The PDK used here is ASAP7 with modified .lib files: the timing, capacitance and power values were changed, while the .lef, .gds and wire RC files are unchanged. All results below are for the modified .lib, and differ from what the original PDK gives.

$ cat src/rtl/id_stage.sv
// Instruction-decode stage of the 5-stage RV32I pipeline.
// Decodes the IF/ID instruction, bypasses same-cycle writeback data into the operands,
// detects load-use hazards and holds the ID/EX pipeline register.
module id_stage #(
  parameter int unsigned XLEN     = 32,
  parameter logic [31:0] RESET_PC = 32'h0000_0000
) (
  input  logic            clk,
  input  logic            rst,
  input  logic            if_valid,
  input  logic [31:0]     if_instr,
  input  logic [XLEN-1:0] if_pc,
  output logic [4:0]      rf_rs1_addr,
  output logic [4:0]      rf_rs2_addr,
  input  logic [XLEN-1:0] rf_rs1_data,
  input  logic [XLEN-1:0] rf_rs2_data,
  input  logic            wb_we,
  input  logic [4:0]      wb_rd,
  input  logic [XLEN-1:0] wb_data,
  input  logic            ex_flush,
  output logic            id_stall,
  output logic            ex_valid,
  output logic [XLEN-1:0] ex_pc,
  output logic [XLEN-1:0] ex_rs1_val,
  output logic [XLEN-1:0] ex_rs2_val,
  output logic [XLEN-1:0] ex_imm,
  output logic [4:0]      ex_rs1,
  output logic [4:0]      ex_rs2,
  output logic [4:0]      ex_rd,
  output logic [6:0]      ex_opcode,
  output logic [2:0]      ex_funct3,
  output logic            ex_alt,
  output logic            ex_reg_write,
  output logic            ex_mem_read,
  output logic            ex_mem_write,
  output logic            ex_branch,
  output logic            ex_jump,
  output logic            ex_illegal,
  output logic [31:0]     stall_count
);

  localparam logic [6:0] OpcOp     = 7'b0110011;
  localparam logic [6:0] OpcOpImm  = 7'b0010011;
  localparam logic [6:0] OpcLoad   = 7'b0000011;
  localparam logic [6:0] OpcStore  = 7'b0100011;
  localparam logic [6:0] OpcBranch = 7'b1100011;
  localparam logic [6:0] OpcJal    = 7'b1101111;
  localparam logic [6:0] OpcJalr   = 7'b1100111;
  localparam logic [6:0] OpcLui    = 7'b0110111;
  localparam logic [6:0] OpcAuipc  = 7'b0010111;

  logic [6:0]      opcode;
  logic [2:0]      funct3;
  logic [4:0]      rs1, rs2, rd;
  logic            uses_rs1, uses_rs2;
  logic            dec_reg_write, dec_mem_read, dec_mem_write;
  logic            dec_branch, dec_jump, dec_illegal, dec_alt;
  logic [XLEN-1:0] dec_imm;
  logic [XLEN-1:0] rs1_val, rs2_val;
  logic            load_use;
  logic            load_slot;

  assign opcode      = if_instr[6:0];
  assign funct3      = if_instr[14:12];
  assign rs1         = if_instr[19:15];
  assign rs2         = if_instr[24:20];
  assign rd          = if_instr[11:7];
  assign rf_rs1_addr = rs1;
  assign rf_rs2_addr = rs2;

  // The register file writes at the clock edge, so a same-cycle writeback must be forwarded.
  assign rs1_val = (wb_we && (wb_rd != 5'd0) && (wb_rd == rs1)) ? wb_data : rf_rs1_data;
  assign rs2_val = (wb_we && (wb_rd != 5'd0) && (wb_rd == rs2)) ? wb_data : rf_rs2_data;

  // Opcode decode: control bits, operand usage and immediate format.
  always_comb begin
    uses_rs1      = 1'b0;
    uses_rs2      = 1'b0;
    dec_reg_write = 1'b0;
    dec_mem_read  = 1'b0;
    dec_mem_write = 1'b0;
    dec_branch    = 1'b0;
    dec_jump      = 1'b0;
    dec_illegal   = 1'b0;
    dec_alt       = 1'b0;
    dec_imm       = '0;
    case (opcode)
      OpcOp: begin
        uses_rs1      = 1'b1;
        uses_rs2      = 1'b1;
        dec_reg_write = 1'b1;
        dec_alt       = if_instr[30];
      end
      OpcOpImm: begin
        uses_rs1      = 1'b1;
        dec_reg_write = 1'b1;
        dec_imm       = {{20{if_instr[31]}}, if_instr[31:20]};
        // Only SRAI carries a meaningful instr[30] among the immediate forms.
        dec_alt       = (funct3 == 3'b101) && if_instr[30];
      end
      OpcLoad: begin
        uses_rs1      = 1'b1;
        dec_reg_write = 1'b1;
        dec_mem_read  = 1'b1;
        dec_imm       = {{20{if_instr[31]}}, if_instr[31:20]};
      end
      OpcStore: begin
        uses_rs1      = 1'b1;
        uses_rs2      = 1'b1;
        dec_mem_write = 1'b1;
        dec_imm       = {{20{if_instr[31]}}, if_instr[31:25], if_instr[11:7]};
      end
      OpcBranch: begin
        uses_rs1   = 1'b1;
        uses_rs2   = 1'b1;
        dec_branch = 1'b1;
        dec_imm    = {{20{if_instr[31]}}, if_instr[7], if_instr[30:25], if_instr[11:8], 1'b0};
      end
      OpcJal: begin
        dec_reg_write = 1'b1;
        dec_jump      = 1'b1;
        dec_imm       = {{12{if_instr[31]}}, if_instr[19:12], if_instr[20],
                         if_instr[30:21], 1'b0};
      end
      OpcJalr: begin
        uses_rs1      = 1'b1;
        dec_reg_write = 1'b1;
        dec_jump      = 1'b1;
        dec_imm       = {{20{if_instr[31]}}, if_instr[31:20]};
      end
      OpcLui, OpcAuipc: begin
        dec_reg_write = 1'b1;
        dec_imm       = {if_instr[31:12], 12'b0};
      end
      default: dec_illegal = 1'b1;
    endcase
  end

  assign load_use = ex_valid && ex_mem_read && (ex_rd != 5'd0) && if_valid &&
                    ((uses_rs1 && (ex_rd == rs1)) || (uses_rs2 && (ex_rd == rs2)));
  assign id_stall = load_use && !ex_flush;
  // Flush and stall both turn the slot into a bubble with all control bits clear.
  assign load_slot = if_valid && !ex_flush && !id_stall;

  // ID/EX pipeline register; data fields load every cycle, control only for a live slot.
  always_ff @(posedge clk or posedge rst) begin
    if (rst) begin
      ex_valid     <= 1'b0;
      ex_pc        <= RESET_PC;
      ex_rs1_val   <= '0;
      ex_rs2_val   <= '0;
      ex_imm       <= '0;
      ex_rs1       <= '0;
      ex_rs2       <= '0;
      ex_rd        <= '0;
      ex_opcode    <= '0;
      ex_funct3    <= '0;
      ex_alt       <= 1'b0;
      ex_reg_write <= 1'b0;
      ex_mem_read  <= 1'b0;
      ex_mem_write <= 1'b0;
      ex_branch    <= 1'b0;
      ex_jump      <= 1'b0;
      ex_illegal   <= 1'b0;
    end else begin
      ex_valid     <= load_slot;
      ex_pc        <= if_pc;
      ex_rs1_val   <= rs1_val;
      ex_rs2_val   <= rs2_val;
      ex_imm       <= dec_imm;
      ex_rs1       <= rs1;
      ex_rs2       <= rs2;
      ex_rd        <= rd;
      ex_opcode    <= opcode;
      ex_funct3    <= funct3;
      ex_alt       <= load_slot && dec_alt;
      ex_reg_write <= load_slot && dec_reg_write;
      ex_mem_read  <= load_slot && dec_mem_read;
      ex_mem_write <= load_slot && dec_mem_write;
      ex_branch    <= load_slot && dec_branch;
      ex_jump      <= load_slot && dec_jump;
      ex_illegal   <= load_slot && dec_illegal;
    end
  end

  // Saturating count of load-use stall cycles.
  always_ff @(posedge clk or posedge rst) begin
    if (rst) begin
      stall_count <= '0;
    end else if (id_stall && (stall_count != 32'hFFFF_FFFF)) begin
      stall_count <= stall_count + 32'd1;
    end
  end

endmodule

$ cat config.mk
export PLATFORM = asap7
export DESIGN_NAME = id_stage
export DESIGN_NICKNAME = d
export VERILOG_FILES = /design/src/rtl/id_stage.sv
export SDC_FILE = /design/constraint.sdc
export NUM_CORES = 1
export LEC_CHECK = 0
export BC_NLDM_LIB_FILES = /design/modified/asap7sc7p5t_AO_RVT_FF_nldm_211120.lib /design/modified/asap7sc7p5t_INVBUF_RVT_FF_nldm_220122.lib /design/modified/asap7sc7p5t_OA_RVT_FF_nldm_211120.lib /design/modified/asap7sc7p5t_SIMPLE_RVT_FF_nldm_211120.lib /design/modified/asap7sc7p5t_SEQ_RVT_FF_nldm_220123.lib
export BUFFER_PORTS_ARGS = -buffer_cell BUFx2_ASAP7_75t_R
export CAP_MARGIN = 20
export CORE_MARGIN = 2.5
export CORE_UTILIZATION = 50
export CORNER = BC
export DETAILED_ROUTE_END_ITERATION = 10
export PLACE_DENSITY = 0.82
export SYNTH_ARGS = -nofsm -noshare
export SYNTH_HDL_FRONTEND = slang
export SYNTH_SLANG_ARGS = --single-unit
$ cat constraint.sdc
# times in ps, capacitances in fF
create_clock -name clk -period 660 [get_ports clk]
set_clock_uncertainty 15 [all_clocks]
set_input_delay 198 -clock clk [delete_from_list [all_inputs] [get_ports clk]]
set_output_delay 198 -clock clk [all_outputs]
set_load 1 [all_outputs]
$ cat asap7_excerpts/config.mk
# Excerpt of asap7/config.mk
# The design's config.mk overrides what is set with ?=.
export DONT_USE_CELLS          = *x1p*_ASAP7* *xp*_ASAP7*
export DONT_USE_CELLS          += SDF* ICG*
export IO_PLACER_H             ?= M4
export IO_PLACER_V             ?= M5
export PLACE_DENSITY ?= 0.60
export MIN_ROUTING_LAYER       ?= M2
export MIN_CLK_ROUTING_LAYER   ?= M4
export MAX_ROUTING_LAYER       ?= M7
$ cat asap7_excerpts/tech.lef
# Excerpt of asap7/lef/asap7_tech_1x_201209.lef
LAYER M1
  TYPE ROUTING ;
  DIRECTION VERTICAL ;
  PITCH 0.036 ;
  WIDTH 0.018 ;
END M1
LAYER M2
  TYPE ROUTING ;
  DIRECTION HORIZONTAL ;
  WIDTH 0.018 ;
  PITCH 0.045 0.036 ;
END M2
LAYER M3
  TYPE ROUTING ;
  DIRECTION VERTICAL ;
  PITCH 0.036 ;
  WIDTH 0.018 ;
END M3
LAYER M4
  TYPE ROUTING ;
  DIRECTION HORIZONTAL ;
  PITCH 0.048 ;
  WIDTH 0.024 ;
END M4
LAYER M5
  TYPE ROUTING ;
  DIRECTION VERTICAL ;
  PITCH 0.048 ;
  WIDTH 0.024 ;
END M5
LAYER M6
  TYPE ROUTING ;
  DIRECTION HORIZONTAL ;
  PITCH 0.064 ;
  WIDTH 0.032 ;
END M6
LAYER M7
  TYPE ROUTING ;
  DIRECTION VERTICAL ;
  PITCH 0.064 ;
  WIDTH 0.032 ;
  TYPE ROUTING ;
  DIRECTION VERTICAL ;
END M7
# Excerpt of asap7/lef/asap7sc7p5t_28_R_1x_220121a.lef
SITE asap7sc7p5t
  CLASS CORE ;
  SIZE 0.054 BY 0.270 ;
END asap7sc7p5t
$ cat asap7_excerpts/setRC.tcl
# Excerpt of asap7/setRC.tcl
# Resistance in kohm and capacitance in fF, per um of wire. Final timing uses extracted values instead.
set_layer_rc -layer M2 -resistance 4.62311E-02 -capacitance 1.84542E-01
set_layer_rc -layer M3 -resistance 3.63251E-02 -capacitance 1.53955E-01
set_layer_rc -layer M4 -resistance 2.03083E-02 -capacitance 1.89434E-01
set_layer_rc -layer M5 -resistance 1.93005E-02 -capacitance 1.71593E-01
set_layer_rc -layer M6 -resistance 1.18619E-02 -capacitance 1.76146E-01
set_layer_rc -layer M7 -resistance 1.25311E-02 -capacitance 1.47030E-01
set_wire_rc -signal -resistance 3.23151E-02 -capacitance 1.73323E-01
set_wire_rc -clock -resistance 5.13971E-02 -capacitance 1.44549E-01
$ cat asap7_excerpts/modified/cells.lib
/* modified .lib: these are not the original PDK's values */
/* Excerpt of the modified library that the flow read. Cells: for some kinds of gate, the type with
   the most instances after synthesis of run 1. Some cells of the worst setup path after synthesis
   of run 1 are included. Delay tables are given for some arcs of that path, cut to the rows and
   columns near its slews and loads. The other tables are samples, cut to their first index points.
   All files have the units and conditions of the first. Other cells, attributes and tables are
   omitted. */
/* /design/modified/asap7sc7p5t_AO_RVT_FF_nldm_211120.lib (modified) */
library (asap7sc7p5t_AO_RVT_FF_nldm_211120) {
  delay_model : table_lookup;
  capacitive_load_unit (1,ff);
  leakage_power_unit : "1pW";
  time_unit : "1ps";
  voltage_unit : "1V";
  nom_voltage : 0.77;
  lu_table_template (delay_template_7x7_x1) {
    variable_1 : input_net_transition;
    variable_2 : total_output_net_capacitance;
  }
  power_lut_template (power_template_7x7_x1) {
    variable_1 : input_transition_time;
    variable_2 : total_output_net_capacitance;
  }
  cell (AO21x1_ASAP7_75t_R) {
    area : 0.08748;
    leakage_power () {
      value : 75.4539;
    }
    pin (Y) {
      direction : output;
      function : "(A1 * A2) + (B)";
      internal_power () {
        related_pin : "B";
        when : "(!A1 * !A2)";
        rise_power (power_template_7x7_x1) {
          index_1 ("5, 10, 20");
          index_2 ("0.72, 1.44");
          values ( \
            "0.200546, 0.209981", \
            "0.190917, 0.19868", \
            "0.185279, 0.192316" \
          );
        }
      }
    }
    pin (A1) {
      direction : input;
      capacitance : 0.520807;
    }
    pin (A2) {
      direction : input;
      capacitance : 0.532705;
    }
    pin (B) {
      direction : input;
      capacitance : 0.532949;
    }
  }
  cell (AOI21x1_ASAP7_75t_R) {
    area : 0.11664;
    pin (Y) {
      direction : output;
      function : "(!A1 * !B) + (!A2 * !B)";
      timing () {
        related_pin : "A1";
        timing_sense : negative_unate;
        timing_type : combinational;
        cell_fall (delay_template_7x7_x1) {
          index_1 ("10, 20, 40");
          index_2 ("0.72, 1.44");
          values ( \
            "6.22909, 7.49141", \
            "7.77227, 9.45853", \
            "9.71781, 11.9356" \
          );
        }
      }
    }
    pin (A1) {
      direction : input;
      capacitance : 1.04142;
    }
    pin (A2) {
      direction : input;
      capacitance : 0.915407;
    }
    pin (B) {
      direction : input;
      capacitance : 1.04296;
    }
  }
}
/* /design/modified/asap7sc7p5t_INVBUF_RVT_FF_nldm_220122.lib (modified) */
library (asap7sc7p5t_INVBUF_RVT_FF_nldm_211120) {
  lu_table_template (delay_template_7x7_x1) {
    variable_1 : input_net_transition;
    variable_2 : total_output_net_capacitance;
  }
  power_lut_template (power_template_7x7_x1) {
    variable_1 : input_transition_time;
    variable_2 : total_output_net_capacitance;
  }
  cell (BUFx2_ASAP7_75t_R) {
    area : 0.0729;
    leakage_power () {
      value : 68.7131;
    }
    pin (Y) {
      direction : output;
      function : "A";
    }
    pin (A) {
      direction : input;
      capacitance : 0.652057;
    }
  }
  cell (BUFx3_ASAP7_75t_R) {
    area : 0.08748;
    pin (Y) {
      direction : output;
      function : "A";
      timing () {
        related_pin : "A";
        timing_sense : positive_unate;
        timing_type : combinational;
        cell_fall (delay_template_7x7_x1) {
          index_1 ("5, 10, 20");
          index_2 ("5.76, 11.52, 23.04");
          values ( \
            "15.1819, 19.5958, 27.9459", \
            "16.6616, 21.0772, 29.4399", \
            "19.5003, 23.9277, 32.2837" \
          );
        }
      }
    }
    pin (A) {
      direction : input;
      capacitance : 0.78367;
    }
  }
  cell (INVx1_ASAP7_75t_R) {
    area : 0.04374;
    leakage_power () {
      value : 46.6412;
    }
    pin (Y) {
      direction : output;
      function : "!A";
      timing () {
        related_pin : "A";
        timing_sense : negative_unate;
        timing_type : combinational;
        cell_rise (delay_template_7x7_x1) {
          index_1 ("5, 10, 20");
          index_2 ("0.72, 1.44, 2.88");
          values ( \
            "4.53029, 6.25288, 9.62597", \
            "5.8195, 7.71972, 11.0776", \
            "7.64398, 10.168, 14.1454" \
          );
        }
      }
      internal_power () {
        related_pin : "A";
        rise_power (power_template_7x7_x1) {
          index_1 ("5, 10, 20");
          index_2 ("0.72, 1.44");
          values ( \
            "0.309106, 0.31835", \
            "0.297616, 0.30318", \
            "0.301629, 0.303803" \
          );
        }
      }
    }
    pin (A) {
      direction : input;
      capacitance : 0.608507;
    }
  }
}
/* /design/modified/asap7sc7p5t_OA_RVT_FF_nldm_211120.lib (modified) */
library (asap7sc7p5t_OA_RVT_FF_nldm_211120) {
  lu_table_template (delay_template_7x7_x1) {
    variable_1 : input_net_transition;
    variable_2 : total_output_net_capacitance;
  }
  cell (OAI21x1_ASAP7_75t_R) {
    area : 0.11664;
    leakage_power () {
      value : 106.227;
    }
    pin (Y) {
      direction : output;
      function : "(!A1 * !A2) + (!B)";
      timing () {
        related_pin : "A1";
        timing_sense : negative_unate;
        timing_type : combinational;
        cell_rise (delay_template_7x7_x1) {
          index_1 ("5, 10");
          index_2 ("0.72, 1.44, 2.88");
          values ( \
            "11.7411, 14.6917, 20.4004", \
            "14.0595, 16.9637, 22.6899" \
          );
        }
      }
    }
    pin (A1) {
      direction : input;
      capacitance : 1.26399;
    }
    pin (A2) {
      direction : input;
      capacitance : 1.1005;
    }
    pin (B) {
      direction : input;
      capacitance : 1.40647;
    }
  }
}
/* /design/modified/asap7sc7p5t_SIMPLE_RVT_FF_nldm_211120.lib (modified) */
library (asap7sc7p5t_SIMPLE_RVT_FF_nldm_250407) {
  lu_table_template (delay_template_7x7) {
    variable_1 : input_net_transition;
    variable_2 : total_output_net_capacitance;
  }
  cell (AND3x1_ASAP7_75t_R) {
    area : 0.08748;
    cell_leakage_power : 71.5754;
    leakage_power () {
      value : 71.5754;
    }
    pin (Y) {
      direction : output;
      function : "(A * B * C)";
    }
    pin (A) {
      direction : input;
      capacitance : 0.672922;
    }
    pin (B) {
      direction : input;
      capacitance : 0.63082;
    }
    pin (C) {
      direction : input;
      capacitance : 0.66478;
    }
  }
  cell (AND5x1_ASAP7_75t_R) {
    area : 0.11664;
    pin (Y) {
      direction : output;
      function : "(A * B * C * D * E)";
      timing () {
        related_pin : "E";
        timing_sense : positive_unate;
        timing_type : combinational;
        cell_rise (delay_template_7x7) {
          index_1 ("5, 10");
          index_2 ("5.76, 11.52, 23.04");
          values ( \
            "54.5048, 74.5553, 112.951", \
            "55.3105, 75.3591, 113.764" \
          );
        }
      }
    }
    pin (A) {
      direction : input;
      capacitance : 0.582754;
    }
    pin (B) {
      direction : input;
      capacitance : 0.53667;
    }
    pin (C) {
      direction : input;
      capacitance : 0.535215;
    }
    pin (D) {
      direction : input;
      capacitance : 0.534883;
    }
    pin (E) {
      direction : input;
      capacitance : 0.577217;
    }
  }
  cell (NAND2x1_ASAP7_75t_R) {
    area : 0.08748;
    cell_leakage_power : 110.995;
    leakage_power () {
      value : 110.995;
    }
    pin (Y) {
      direction : output;
      function : "(!A) + (!B)";
      timing () {
        related_pin : "A";
        timing_sense : negative_unate;
        timing_type : combinational;
        cell_rise (delay_template_7x7) {
          index_1 ("5, 10, 20");
          index_2 ("0.72, 1.44, 2.88");
          values ( \
            "11.3998, 14.3431, 20.0645", \
            "13.8092, 16.7701, 22.5304", \
            "18.0726, 21.5956, 27.5831" \
          );
        }
      }
    }
    pin (A) {
      direction : input;
      capacitance : 1.26241;
    }
    pin (B) {
      direction : input;
      capacitance : 1.26424;
    }
  }
  cell (NOR2x1_ASAP7_75t_R) {
    area : 0.08748;
    cell_leakage_power : 60.0935;
    leakage_power () {
      value : 60.0935;
    }
    pin (Y) {
      direction : output;
      function : "(!A * !B)";
      timing () {
        related_pin : "A";
        timing_sense : negative_unate;
        timing_type : combinational;
        cell_rise (delay_template_7x7) {
          index_1 ("5, 10, 20");
          index_2 ("0.72, 1.44, 2.88");
          values ( \
            "7.96274, 10.1797, 14.5158", \
            "9.39302, 11.6807, 16.0385", \
            "11.2357, 13.9633, 18.8055" \
          );
        }
      }
    }
    pin (A) {
      direction : input;
      capacitance : 1.10033;
    }
    pin (B) {
      direction : input;
      capacitance : 1.11523;
    }
  }
  cell (OR2x2_ASAP7_75t_R) {
    area : 0.08748;
    pin (Y) {
      direction : output;
      function : "(A) + (B)";
      timing () {
        related_pin : "A";
        timing_sense : positive_unate;
        timing_type : combinational;
        cell_fall (delay_template_7x7) {
          index_1 ("10, 20");
          index_2 ("1.44, 2.88");
          values ( \
            "14.7791, 16.8168", \
            "16.634, 18.6726" \
          );
        }
      }
    }
    pin (A) {
      direction : input;
      capacitance : 0.585601;
    }
    pin (B) {
      direction : input;
      capacitance : 0.583483;
    }
  }
  cell (OR3x1_ASAP7_75t_R) {
    area : 0.08748;
    cell_leakage_power : 125.228;
    leakage_power () {
      value : 125.228;
    }
    pin (Y) {
      direction : output;
      function : "(A) + (B) + (C)";
    }
    pin (A) {
      direction : input;
      capacitance : 0.666769;
    }
    pin (B) {
      direction : input;
      capacitance : 0.625451;
    }
    pin (C) {
      direction : input;
      capacitance : 0.659193;
    }
  }
  cell (TIEHIx1_ASAP7_75t_R) {
    area : 0.04374;
    cell_leakage_power : 0.908088;
    leakage_power () {
      value : 0.908088;
    }
    pin (H) {
      direction : output;
      function : "1";
    }
  }
  cell (XNOR2x2_ASAP7_75t_R) {
    area : 0.16038;
    cell_leakage_power : 216.111;
    leakage_power () {
      value : 216.111;
    }
    pin (Y) {
      direction : output;
      function : "(A * B) + (!A * !B)";
    }
    pin (A) {
      direction : input;
      capacitance : 0.909082;
    }
    pin (B) {
      direction : input;
      capacitance : 0.852046;
    }
  }
  cell (XOR2x2_ASAP7_75t_R) {
    area : 0.16038;
    pin (Y) {
      direction : output;
      function : "(A * !B) + (!A * B)";
      timing () {
        related_pin : "B";
        timing_sense : non_unate;
        timing_type : combinational;
        cell_rise (delay_template_7x7) {
          index_1 ("5, 10, 20");
          index_2 ("1.44, 2.88");
          values ( \
            "24.7066, 27.4295", \
            "26.4078, 29.1385", \
            "29.4864, 32.2147" \
          );
        }
      }
    }
    pin (A) {
      direction : input;
      capacitance : 0.836494;
    }
    pin (B) {
      direction : input;
      capacitance : 0.908662;
    }
  }
}
/* /design/modified/asap7sc7p5t_SEQ_RVT_FF_nldm_220123.lib (modified) */
library (asap7sc7p5t_SEQ_RVT_FF_nldm_220123) {
  lu_table_template (delay_template_7x7) {
    variable_1 : input_net_transition;
    variable_2 : total_output_net_capacitance;
  }
  power_lut_template (passive_power_template_7x1) {
    variable_1 : input_transition_time;
  }
  cell (DFFASRHQNx1_ASAP7_75t_R) {
    area : 0.37908;
    leakage_power () {
      value : 154.444;
    }
    pin (QN) {
      direction : output;
      function : "IQN";
      timing () {
        related_pin : "CLK";
        timing_sense : non_unate;
        timing_type : rising_edge;
        cell_rise (delay_template_7x7) {
          index_1 ("5, 10");
          index_2 ("0.72, 1.44");
          values ( \
            "50.9826, 55.8566", \
            "53.0734, 57.9614" \
          );
        }
      }
    }
    pin (CLK) {
      direction : input;
      capacitance : 0.593719;
      internal_power () {
        when : "(!D * !RESETN * !SETN * !QN)";
        rise_power (passive_power_template_7x1) {
          index_1 ("5, 10");
          values ( \
            "0.38133, 0.375812" \
          );
        }
      }
    }
    pin (D) {
      direction : input;
      capacitance : 0.735646;
    }
    pin (RESETN) {
      direction : input;
      capacitance : 0.947433;
    }
    pin (SETN) {
      direction : input;
      capacitance : 1.37406;
    }
    ff (IQN,IQNN) {
      clear : "!SETN";
      clocked_on : "CLK";
      next_state : "!D";
      preset : "!RESETN";
    }
  }
}
Results with the modified .lib:
-- Yosys cells after proc, flatten, opt, wreduce, memory -nomap -nowiden
Cells that the tools add are included.
- add/sub/neg operators: 1
- reduce and logical (&&, ||, !) cells: 33
- mux-type cells: 12
- equality and inequality tests: 15
- operators with widths (cell ; number):
    32-bit one-hot mux with 5 select lines ; 1
    32-bit 2-to-1 mux ; 2
    32-bit by 1-bit adder with 32-bit output, second input constant ; 1
    32-bit inequality test, second input constant ; 1
    7-bit by 6-bit equality test with 1-bit output, second input constant ; 3
    7-bit equality test, second input constant ; 3
    1-bit logical AND ; 21
    5-bit equality test ; 4
    7-bit by 5-bit equality test with 1-bit output, second input constant ; 2
    5-bit nonzero test ; 2
    9-bit OR reduction ; 1
    1-bit 2-to-1 mux ; 8
    7-bit by 2-bit equality test with 1-bit output, second input constant ; 1
    7-bit OR reduction ; 1
    3-bit OR reduction ; 2
    6-bit OR reduction ; 1
    2-bit OR reduction ; 2
    3-bit equality test, second input constant ; 1
    1-bit zero test ; 2
    1-bit one-hot mux with 2 select lines ; 1
    1-bit logical OR ; 1
- bits of input ports: 170
- logic and storage cells: 79
- output and inout bits: 204
- register bits: 193

-- Logic depth before layout (Yosys ltp)
Gate-level depths: netlist of run 1.
- word-level depth: 10
- gate-level depth with buffers: 8
- depth with buffers taken out: 6

-- Worst setup path after synthesis of run 1
Ideal clock, no wire load.
- path kind: input port to output port
- start point: input if_instr[24]
- end point: output id_stall
- slack: 125.1 ps
- stages: 7
- required time: 447.0 ps
- arrival time: 321.9 ps
- buffers on the path: 2
- cell sequence: XOR2x2 AND5x1 AOI21x1 OR2x2 BUFx3 BUFx6f INVx1
- word-level cells in the longest chain between the ends: 5
- RTL lines (what ; line ; text):
    from (decl) ; 11 ; input logic [31:0] if_instr,
    5-bit equality test ; 140 ; ((uses_rs1 && (ex_rd == rs1)) || (uses_rs2 && (ex_rd == rs2)));
    1-bit logical AND ; 140 ;
    1-bit logical OR ; 140 ;
    1-bit logical AND ; 139 ; assign load_use = ex_valid && ex_mem_read && (ex_rd != 5'd0) && if_valid &&
    1-bit logical AND ; 141 ; assign id_stall = load_use && !ex_flush;
    to (decl) ; 21 ; output logic id_stall,
No other way between the ends.

-- Worst setup path after layout of run 1
- start point: input if_instr[20]
- end point: output id_stall
Same word-level chain as after synthesis.

-- The excerpt's cells in the synthesized netlist of run 1
- cells by type (library cell ; number ; area (um^2)):
    INVx1 ; 203 ; 8.879
    DFFASRHQNx1 ; 193 ; 73.162
    AO21x1 ; 90 ; 7.873
    AND3x1 ; 72 ; 6.299
    BUFx2 ; 37 ; 2.697
    XNOR2x2 ; 25 ; 4.010
    OR3x1 ; 24 ; 2.100
    OAI21x1 ; 14 ; 1.633
    XOR2x2 ; 10 ; 1.604
    AND5x1 ; 5 ; 0.583
    OR2x2 ; 5 ; 0.437
    NAND2x1 ; 3 ; 0.262
    NOR2x1 ; 2 ; 0.175
    AOI21x1 ; 1 ; 0.117
    BUFx3 ; 1 ; 0.087
    TIEHIx1 ; 1 ; 0.044
    types not in the excerpt (17) ; 72 ; 8.048
    all cells ; 758 ; 118.011

-- Cell delays on the worst setup path before layout of run 1
Ideal clock, no wire load.
- path kind: input port to output port
- input arrival: 198.0 ps
- arc by arc (library cell ; arc ; transitions ; input slew (ps) ; output load (fF) ; arc delay (ps) ; arrival at the output (ps)):
    XOR2x2 ; B to Y ; fall to rise ; 0.0 ; 0.58 ; 21.4 ; 219.4
    AND5x1 ; E to Y ; rise to rise ; 7.1 ; 1.03 ; 38.4 ; 257.8
    AOI21x1 ; A1 to Y ; rise to fall ; 17.7 ; 1.25 ; 8.6 ; 266.4
    OR2x2 ; A to Y ; fall to fall ; 10.5 ; 1.44 ; 14.9 ; 281.2
    BUFx3 ; A to Y ; fall to fall ; 6.6 ; 7.17 ; 16.7 ; 298.0
    BUFx6f ; A to Y ; fall to fall ; 13.8 ; 10.65 ; 17.0 ; 315.0
    INVx1 ; A to Y ; fall to rise ; 11.6 ; 1.00 ; 6.9 ; 321.9
- arrival time: 321.9 ps
- required time: 447.0 ps
- slack: 125.1 ps

Results with the modified .lib:
==> results.toml, run 1 <==
[die]
initial_core_util_pct = 51.1
core_area_um2 = 231
io_pins = 374
die_w_um = 20.4
std_cell_rows = 56
die_h_um = 20.4
die_area_um2 = 415

[yosys]
synth.distinct_cells = 33
yosys-top-cells-area = "DFFASRHQNx1, INVx1, AO21x1"
synth_common_cells = "INVx1, DFFASRHQNx1, AO21x1"
yosysMostFrequentCell = "INVx1"
synth.top_cell.area_share_pct = 62.0
postSynth.asyncResetShare_pct = 100
synth-main-ff-cell = "DFFASRHQNx1"
synth_top_area_cell = "DFFASRHQNx1"
synth_seq_cells = 193
syn-instance-count = 758
yosysWarnings = 1
syn-cell-area_um2 = 118
syn_area_per_cell_um2 = 0.156
synth-seq-area-share_pct = 62.0

[grt]
grt_max_degree = 80
grt_pass1_vias = 8390
grt.total_usage_pct = 10.1
grt_pass1_wl_um = 5030
grt_overflow_total = 0

[timing]
period_share_pct = 85.8
tightest_slew_ps = 275
maxSlewHeadroom_pct = 14.1
rsz0062_at_grt = "no"
drv_slew = 0
fmax_mhz = 1770
hold_viol = 0
finalSetupTns_ps = 0
min_period_ps = 566
setup_viol = 0

[place]
dp.final_hpwl_um = 2960
globalplace.congestion = 0.590
port_buffers = 373

[final_layout]
drive_gt1_share_pct = 37.3
syn2layout_area_growth_pct = 38.3
fill_cells = 1159
multi_input_area_um2 = 32.6
diodes = 0
ff_latch_area_um2 = 73.2
final_nets = 1480
utilization_pct = 70.6

[drt]
vias_per_cell = 6.21
vias = 8916
wl_m2_um = 907
m4_length_um = 668
drt_iter0_drc = 256
wl_m3_um = 1530
drcViolationCount = 0
postRouteAntennaNets = 0
first_pass_iters = 3
totalWireLength_um = 3560
wl_per_cell_um = 2.48

[power]
leakage_nw = 75.6
power_density_nw_per_um2 = 6740
vdd_drop_max_mv = 3.39
total_power_mw = 1.10

[cts]
postCtsSetupRepairBufs = 0
cts_hold_buf = 0
cts.sinks = 193
clock_path_buffers = 2
root_buffer = "BUFx4"
cts_tree = "done"
cts-resized-gates = 0
htreeDepth = 4
clock_latency_ps = 64
cts_made_buffers = 17
clk_pin_slew_ps = 16

[hold_path]
hold_path.class = "register to register"

[setup_path]
cp-end-kind = "output port"
cp_max_fo = 20
critPathRequiredTime_ps = 447
crit_type = "input port to output port"
crit_arrival_ps = 353
worst_setup_path_start_kind = "input port"

[status]
status = "complete, no violations"

[flow_run]
drv_cap = 0
[routing by layer]
metal  share of wire, %  vias up  GRT usage, %
M1                    -     3244             -
M3                   43      811          18.3
M6                    0        0             0
M5                   13        0          7.47
M7                    0        -             0
M2                   25     4620          16.7
M4                   19      241          7.96
[final cells by class]
type	count	area share, %
flip-flops and latches	193	44.8
multi-input cells	320	20.0
repair buffers	382	17.3
inverters	203	5.46
tie cells	193	5.17
clock buffers	21	3.14
clock inverters	11	2.12
well taps	112	2.00
[placed cells by master (no fill, tap or decap), types with 2 or more instances in the layout]
cell / n
BUFx2: 373
INVx1: 203
DFFASRHQNx1: 193
TIEHIx1: 193
AO21x1: 90
AND3x1: 72
AND2x2: 25
XNOR2x2: 25
OR3x1: 24
BUFx10: 16
OR4x1: 14
OAI21x1: 14
XOR2x2: 10
BUFx3: 7
AO32x1: 6
AND5x1: 5
OR2x2: 5
AND4x1: 4
OA21x2: 4
XNOR2x1: 4
BUFx24: 4
CKINVDCx8: 4
NAND2x1: 3
OA211x2: 3
NOR2x1: 2
OR4x2: 2
CKINVDCx10: 2
[cells by family (layout without fill, tap and decap cells)]
family	Yosys count	in the layout	synth area share, %
other	1	193	0.0371
XOR/XNOR	39	39	5.35
AO/OA/AOI/OAI	120	120	9.64
buffers and inverters	244	617	10.4
flip-flops	193	193	62.0
AND/OR/NAND/NOR	161	161	12.6
[sequential cells by signal, summed over array words and instances, names as in the netlist, 3 cells and up]
name,flops
ex_pc,32
ex_opcode,7
ex_imm,32
ex_rs1_val,32
ex_funct3,3
ex_rs1,5
stall_count,32
ex_rs2,5
ex_rs2_val,32
ex_rd,5
[power breakdown]
part	leakage, nW	internal [mW]	switching, mW
combinational	51.6	0.0792	0.0642
sequential	17.8	0.385	0.00577
clock	6.13	0.349	0.216
[worst max-delay path: stages]
cell     delay [ps]
BUFx2            16
XOR2x2           28
AND5x1           38
AOI21x1          10
OR2x2            31
INVx1            11
BUFx2            14
[final timing paths]
path | startpoint | end | slack [ps] | cells after the start
setup / recovery | if_instr[20] | id_stall | 94 | 7
hold / removal | stall_count[28] | stall_count[28] | 43 | 2
setup reg to reg | ex_rd[3] | ex_reg_write | 333 | 6
hold reg to reg | stall_count[28] | stall_count[28] | 43 | 2
max in group asynchronous | rst | ex_rs2_val[2] | 387 | 3
min in group asynchronous | rst | ex_pc[21] | 119 | 2
[stage by stage]
step	hold slack [ps]	std cells	instance area (µm²)	setup WS, ps
finish	42.8	1435	163	94.0
global route	45.9	1435	163	89.2
CTS	43.1	1435	163	94.7
detailed placement	42.7	1403	155	94.8
global placement	41.3	1402	154	95.5
floorplan	40.0	950	126	84.6
No activity file was read; power rests on OpenSTA's default activity.
==> run 2, diff against run 1 <==
- CELL_PAD_IN_SITES_DETAIL_PLACEMENT: default -> 1
- CELL_PAD_IN_SITES_GLOBAL_PLACEMENT: default -> 2
- CORE_UTILIZATION: 50 -> 32
- PLACE_DENSITY: 0.82 -> 0.85
Results with the modified .lib:
==> run 2 against run 1 <==
- hold slack improved by 0.34 ps
- via count rose by 0.72%
- wire length grew 14%
- count of clock-buffer cells in the layout grew 1
- sequential share of layout area increased by 0.27 points
- critical endpoint unchanged
==> results.toml, run 2 (synthesized netlist as in run 1, its figures left out) <==
[status]
status = "complete, no violations"

[hold_path]
hold_path.class = "register to register"
hold_depth = 2

[final_layout]
final_common_cell = "BUFx2"
utilization_pct = 44.9
syn2layout_area_growth_pct = 37.5
diodes = 0
mostFrequentLayoutCells = "BUFx2, INVx1, DFFASRHQNx1, TIEHIx1, AO21x1"
drive_gt1_share_pct = 37.2
final_nets = 1480

[drt]
postRouteAntennaNets = 0
m4_length_um = 634
drt_iter0_drc = 279
wl_m2_um = 1200
drcViolationCount = 0
wl_m3_um = 1810
wl_per_cell_um = 2.77
totalWireLength_um = 4050
vias = 8980
vias_per_cell = 6.14
first_pass_iters = 3

[cts]
cts_hold_buf = 0
root_buffer = "BUFx4"
cts_tree = "done"
cts.sinks = 193
cts_made_buffers = 17
clock_latency_ps = 63
cts-resized-gates = 0
htreeDepth = 4
clock_path_buffers = 2
postCtsSetupRepairBufs = 0
clk_pin_slew_ps = 13

[setup_path]
worst_setup_path_start_kind = "input port"
critPathTopFamily = "simple AND/OR/NAND/NOR gates"
cpMostUsedCell = "BUFx2"
cp.depth = 7
path_buf_inv = 3
cp_slowest_cell = "AND5x1"
crit_type = "input port to output port"
cpPeakStageDelay_ps = 41
crit_chain = "BUFx2 > XOR2x2 > AND5x1 > AOI21x1 > OR2x2 > INVx1 > BUFx2"
cp_max_fo = 20
cp-end-kind = "output port"
critPathRequiredTime_ps = 447
crit_arrival_ps = 357
reg2reg_depth = 6

[timing]
period_share_pct = 86.4
rsz0062_at_grt = "no"
finalSetupTns_ps = 0
fmax_mhz = 1750
hold_viol = 0
drv_slew = 0
setup_viol = 0
maxSlewHeadroom_pct = 58.5
tightest_slew_ps = 133
min_period_ps = 570

[die]
die_w_um = 24.2
std_cell_rows = 70
die_h_um = 24.2
io_pins = 374
initial_core_util_pct = 32.7
die_area_um2 = 586
core_area_um2 = 361

[flow_run]
drv_cap = 0

[power]
power_density_nw_per_um2 = 6660
vdd_drop_max_mv = 2.73
leakage_nw = 74.7

[grt]
grt.total_usage_pct = 8.21
grt_pass1_wl_um = 5700
grt_max_degree = 58
grt_overflow_total = 0
grt_pass1_vias = 8689

[place]
port_buffers = 373
globalplace.congestion = 0.566
dp.final_hpwl_um = 3340
==> run 2: changes by cell type in the layout (fill, tap and decap cells not counted), sizes merged <==
| cell | delta |
|---|---|
| BUF | +1 |
| CKINVDC | -8 |
| INV | +7 |
==> run 2: report_power, final <==
part           internal (mW)  switching (mW)
clock network          0.352           0.192
registers              0.385         0.00565
logic                 0.0795          0.0655
==> run 2: area by class of cell <==
class                      instances  area (µm²)
clock inverter                    10        1.24
clock buffer                      22        5.55
timing repair buffer             382        28.3
inverter                         203        8.91
sequential                       193        73.2
multi-input combinational        320        32.6
tie                              193        8.44
fill                            2407         199
tap                              140        4.08
==> run 2: final timing paths <==
check                           startpoint              end  slack, ps
min                        stall_count[28]  stall_count[28]         43
min reg2reg                stall_count[28]  stall_count[28]         43
max in group asynchronous              rst   ex_rs2_val[12]        385
max reg2reg                       ex_rd[3]     ex_reg_write        328
max                           if_instr[16]         id_stall         90
min in group asynchronous              rst   stall_count[0]        120
==> run 2: worst register-to-register path: stages, from the launching register on <==
cell	delay, ps
DFFASRHQNx1	75
XOR2x2	34
AND5x1	42
AOI21x1	10
OR2x2	30
AND3x1	55
OA211x2	62
==> run 2: layer usage <==
layer | vias to the layer above | track usage, % | share of wire [%]
M6 | 0 | 0 | 0
M4 | 232 | 6.27 | 16
M1 | 3246 | - | -
M7 | - | 0 | 0
M3 | 660 | 15.7 | 45
M2 | 4842 | 13.9 | 30
M5 | 0 | 4.89 | 9.8
==> run 2: per-stage QoR <==
step | cells | instance area [µm²] | setup WS [ps] | hold WS [ps] | power, mW
floorplan | 950 | 126 | 84.6 | 40.0 | 0.478
global placement | 1430 | 155 | 91.4 | 41.6 | 0.544
detailed placement | 1431 | 155 | 91.4 | 42.6 | 0.546
CTS | 1463 | 162 | 91.3 | 43.1 | 1.09
global route | 1463 | 162 | 85.3 | 45.3 | 1.11
finish | 1463 | 162 | 89.6 | 43.1 | 1.08
==> run 3, diff against run 2 <==
- ABC_AREA: default -> 1
- CORE_UTILIZATION: 32 -> 33
- PLACE_DENSITY: 0.85 -> 0.86
Results with the modified .lib:
==> run 3 against run 2 <==
- clock power shrank 15%
- fmax grew 4.3%
- sequential share of layout area shrank 5.1 points
- synthesized area grew 17%
- largest power group unchanged
- sequential cell count is the same
- register-to-register slack lost 16 ps
- non-clock buffer count grew 1
- via count grew 14%
- die area grew 11%
- synthesized cell count grew 26%
- core utilization grew 0.064 points
- combinational power grew 9.7%
==> results.toml, run 3 <==
[status]
status = "complete, no violations"

[yosys]
synth-main-ff-cell = "DFFASRHQNx1"
synth_common_cells = "INVx1, AOI21x1, DFFASRHQNx1"
synth_seq_cells = 193
postSynth.asyncResetShare_pct = 100
syn-cell-area_um2 = 138
yosysMostFrequentCell = "INVx1"
syn_area_per_cell_um2 = 0.144
synth-seq-area-share_pct = 53.0
syn-instance-count = 955
yosys-top-cells-area = "DFFASRHQNx1, AOI21x1, INVx1"
synth.top_cell.area_share_pct = 53.0
yosysWarnings = 1
synth_top_area_cell = "DFFASRHQNx1"
synth.distinct_cells = 31

[setup_path]
r2r_slack_ps = 312
crit_start = "if_instr[0]"
crit_chain = "BUFx2 > NAND2x2 > NOR2x2 > NAND2x2 > INVx2 > NOR2x1 > AOI211x1 > BUFx2"
cp_max_fo = 6
cp_slowest_cell = "NOR2x2"
crit_type = "input port to output port"
worst_setup_path_start_kind = "input port"
r2r-start = "stall_count[1]"
crit_path_end = "id_stall"
cpPeakStageDelay_ps = 23
critPathRequiredTime_ps = 447
crit_arrival_ps = 334
reg2reg_depth = 6
reg2reg_to = "stall_count[13]"
cp-end-kind = "output port"

[place]
place_area_um2 = 176
globalplace.congestion = 0.548
dp.final_hpwl_um = 3620
port_buffers = 373

[drt]
drt_iter0_drc = 142
vias = 10200
postRouteAntennaNets = 0
wl_m3_um = 1870
drcViolationCount = 0
first_pass_iters = 4
totalWireLength_um = 4390
wl_m2_um = 1390
wl_per_cell_um = 2.63
m4_length_um = 738
vias_per_cell = 6.13

[cts]
cts.sinks = 193
htreeDepth = 4
cts_hold_buf = 0
root_buffer = "BUFx4"
clock_latency_ps = 64
clk_pin_slew_ps = 14
cts_tree = "done"
cts-resized-gates = 0
postCtsSetupRepairBufs = 0
clock_path_buffers = 2
cts_made_buffers = 17

[final_layout]
drive_gt1_share_pct = 34.4
utilization_pct = 45.0
fin_area_um2 = 183
syn2layout_area_growth_pct = 32.6
diodes = 0
final_common_cell = "BUFx2"
multi_input_area_um2 = 48.3
ff_latch_area_um2 = 73.2
mostFrequentLayoutCells = "BUFx2, INVx1, AOI21x1"
fill_cells = 2711
final_nets = 1676

[grt]
grt_pass1_vias = 10200
grt.total_usage_pct = 8.15
grt_pass1_wl_um = 6360
grt_overflow_total = 0
grt_max_degree = 63

[hold_path]
hold_path.class = "register to register"
hp-start = "stall_count[31]"
hold_depth = 3

[die]
die_h_um = 25.4
std_cell_rows = 74
io_pins = 374
initial_core_util_pct = 33.9
die_w_um = 25.4
die_area_um2 = 647
core_area_um2 = 407

[timing]
period_share_pct = 82.9
holdWs_ps = 47.6
setup_viol = 0
fmax_mhz = 1830
rsz0062_at_grt = "no"
hold_viol = 0
maxSlewHeadroom_pct = 38.6
finalSetupTns_ps = 0
tightest_slew_ps = 197
min_period_ps = 547
drv_slew = 0

[flow_run]
drv_cap = 0

[power]
power_density_nw_per_um2 = 5620
leakage_nw = 94.6
vdd_drop_max_mv = 3.01
run 3: routing by layer:
layer,track usage (%),up-vias,share of wire (%)
M7,0,-,0
M6,0,0,0
M5,4.61,2,9.1
M4,6.76,232,17
M3,14.7,643,42
M2,14.6,5560,32
M1,-,3778,-
run 3: kinds of logic (layout without fill, tap and decap cells):
logic type / after synthesis / after routing / synth area share, %
XOR/XNOR: 48 / 48 / 5.58
buffers and inverters: 341 / 713 / 11.9
AND/OR/NAND/NOR: 140 / 140 / 9.68
other: 1 / 193 / 0.0317
flip-flops: 193 / 193 / 53.0
AO/OA/AOI/OAI: 232 / 232 / 19.8
run 3: worst min-delay path by stage:
stage,to,slack (ps)
final,stall_count[31],48
after global routing,stall_count[13],51
after CTS,stall_count[31],48
after detailed placement,stall_count[31],47
after global placement,stall_count[8],46
after floorplan,stall_count[13],43
run 3: critical path, delay by kind of cell:
family	cells	cell delay (ps)
AND/OR/NAND/NOR	4	81
buffers and inverters	3	40
AO/OA/AOI/OAI	1	12
run 3: cell type report:
| type | instances | share of cell area, % |
|---|---|---|
| sequential | 193 | 40.0 |
| clock inverter | 14 | 1.67 |
| clock buffer | 18 | 2.08 |
| tie | 193 | 4.62 |
| multi-input combinational | 420 | 26.4 |
| timing repair buffer | 383 | 15.6 |
| inverter | 298 | 7.25 |
| tap | 148 | 2.36 |
run 3: where the power goes:
part	leakage [nW]	internal, mW	switching, mW
clock	4.61	0.259	0.204
combinational	71.7	0.0810	0.0783
sequential	18.3	0.400	0.00550
total	94.6	0.739	0.288
run 3: stage by stage:
stage          total power, mW  setup WS [ps]  cells
6_report                  1.03            113   1667
5_1_grt                   1.06            105   1667
4_1_cts                   1.04            113   1667
3_5_place_dp             0.576            114   1635
3_3_place_gp             0.574            118   1632
2_1_floorplan            0.507           84.6   1147
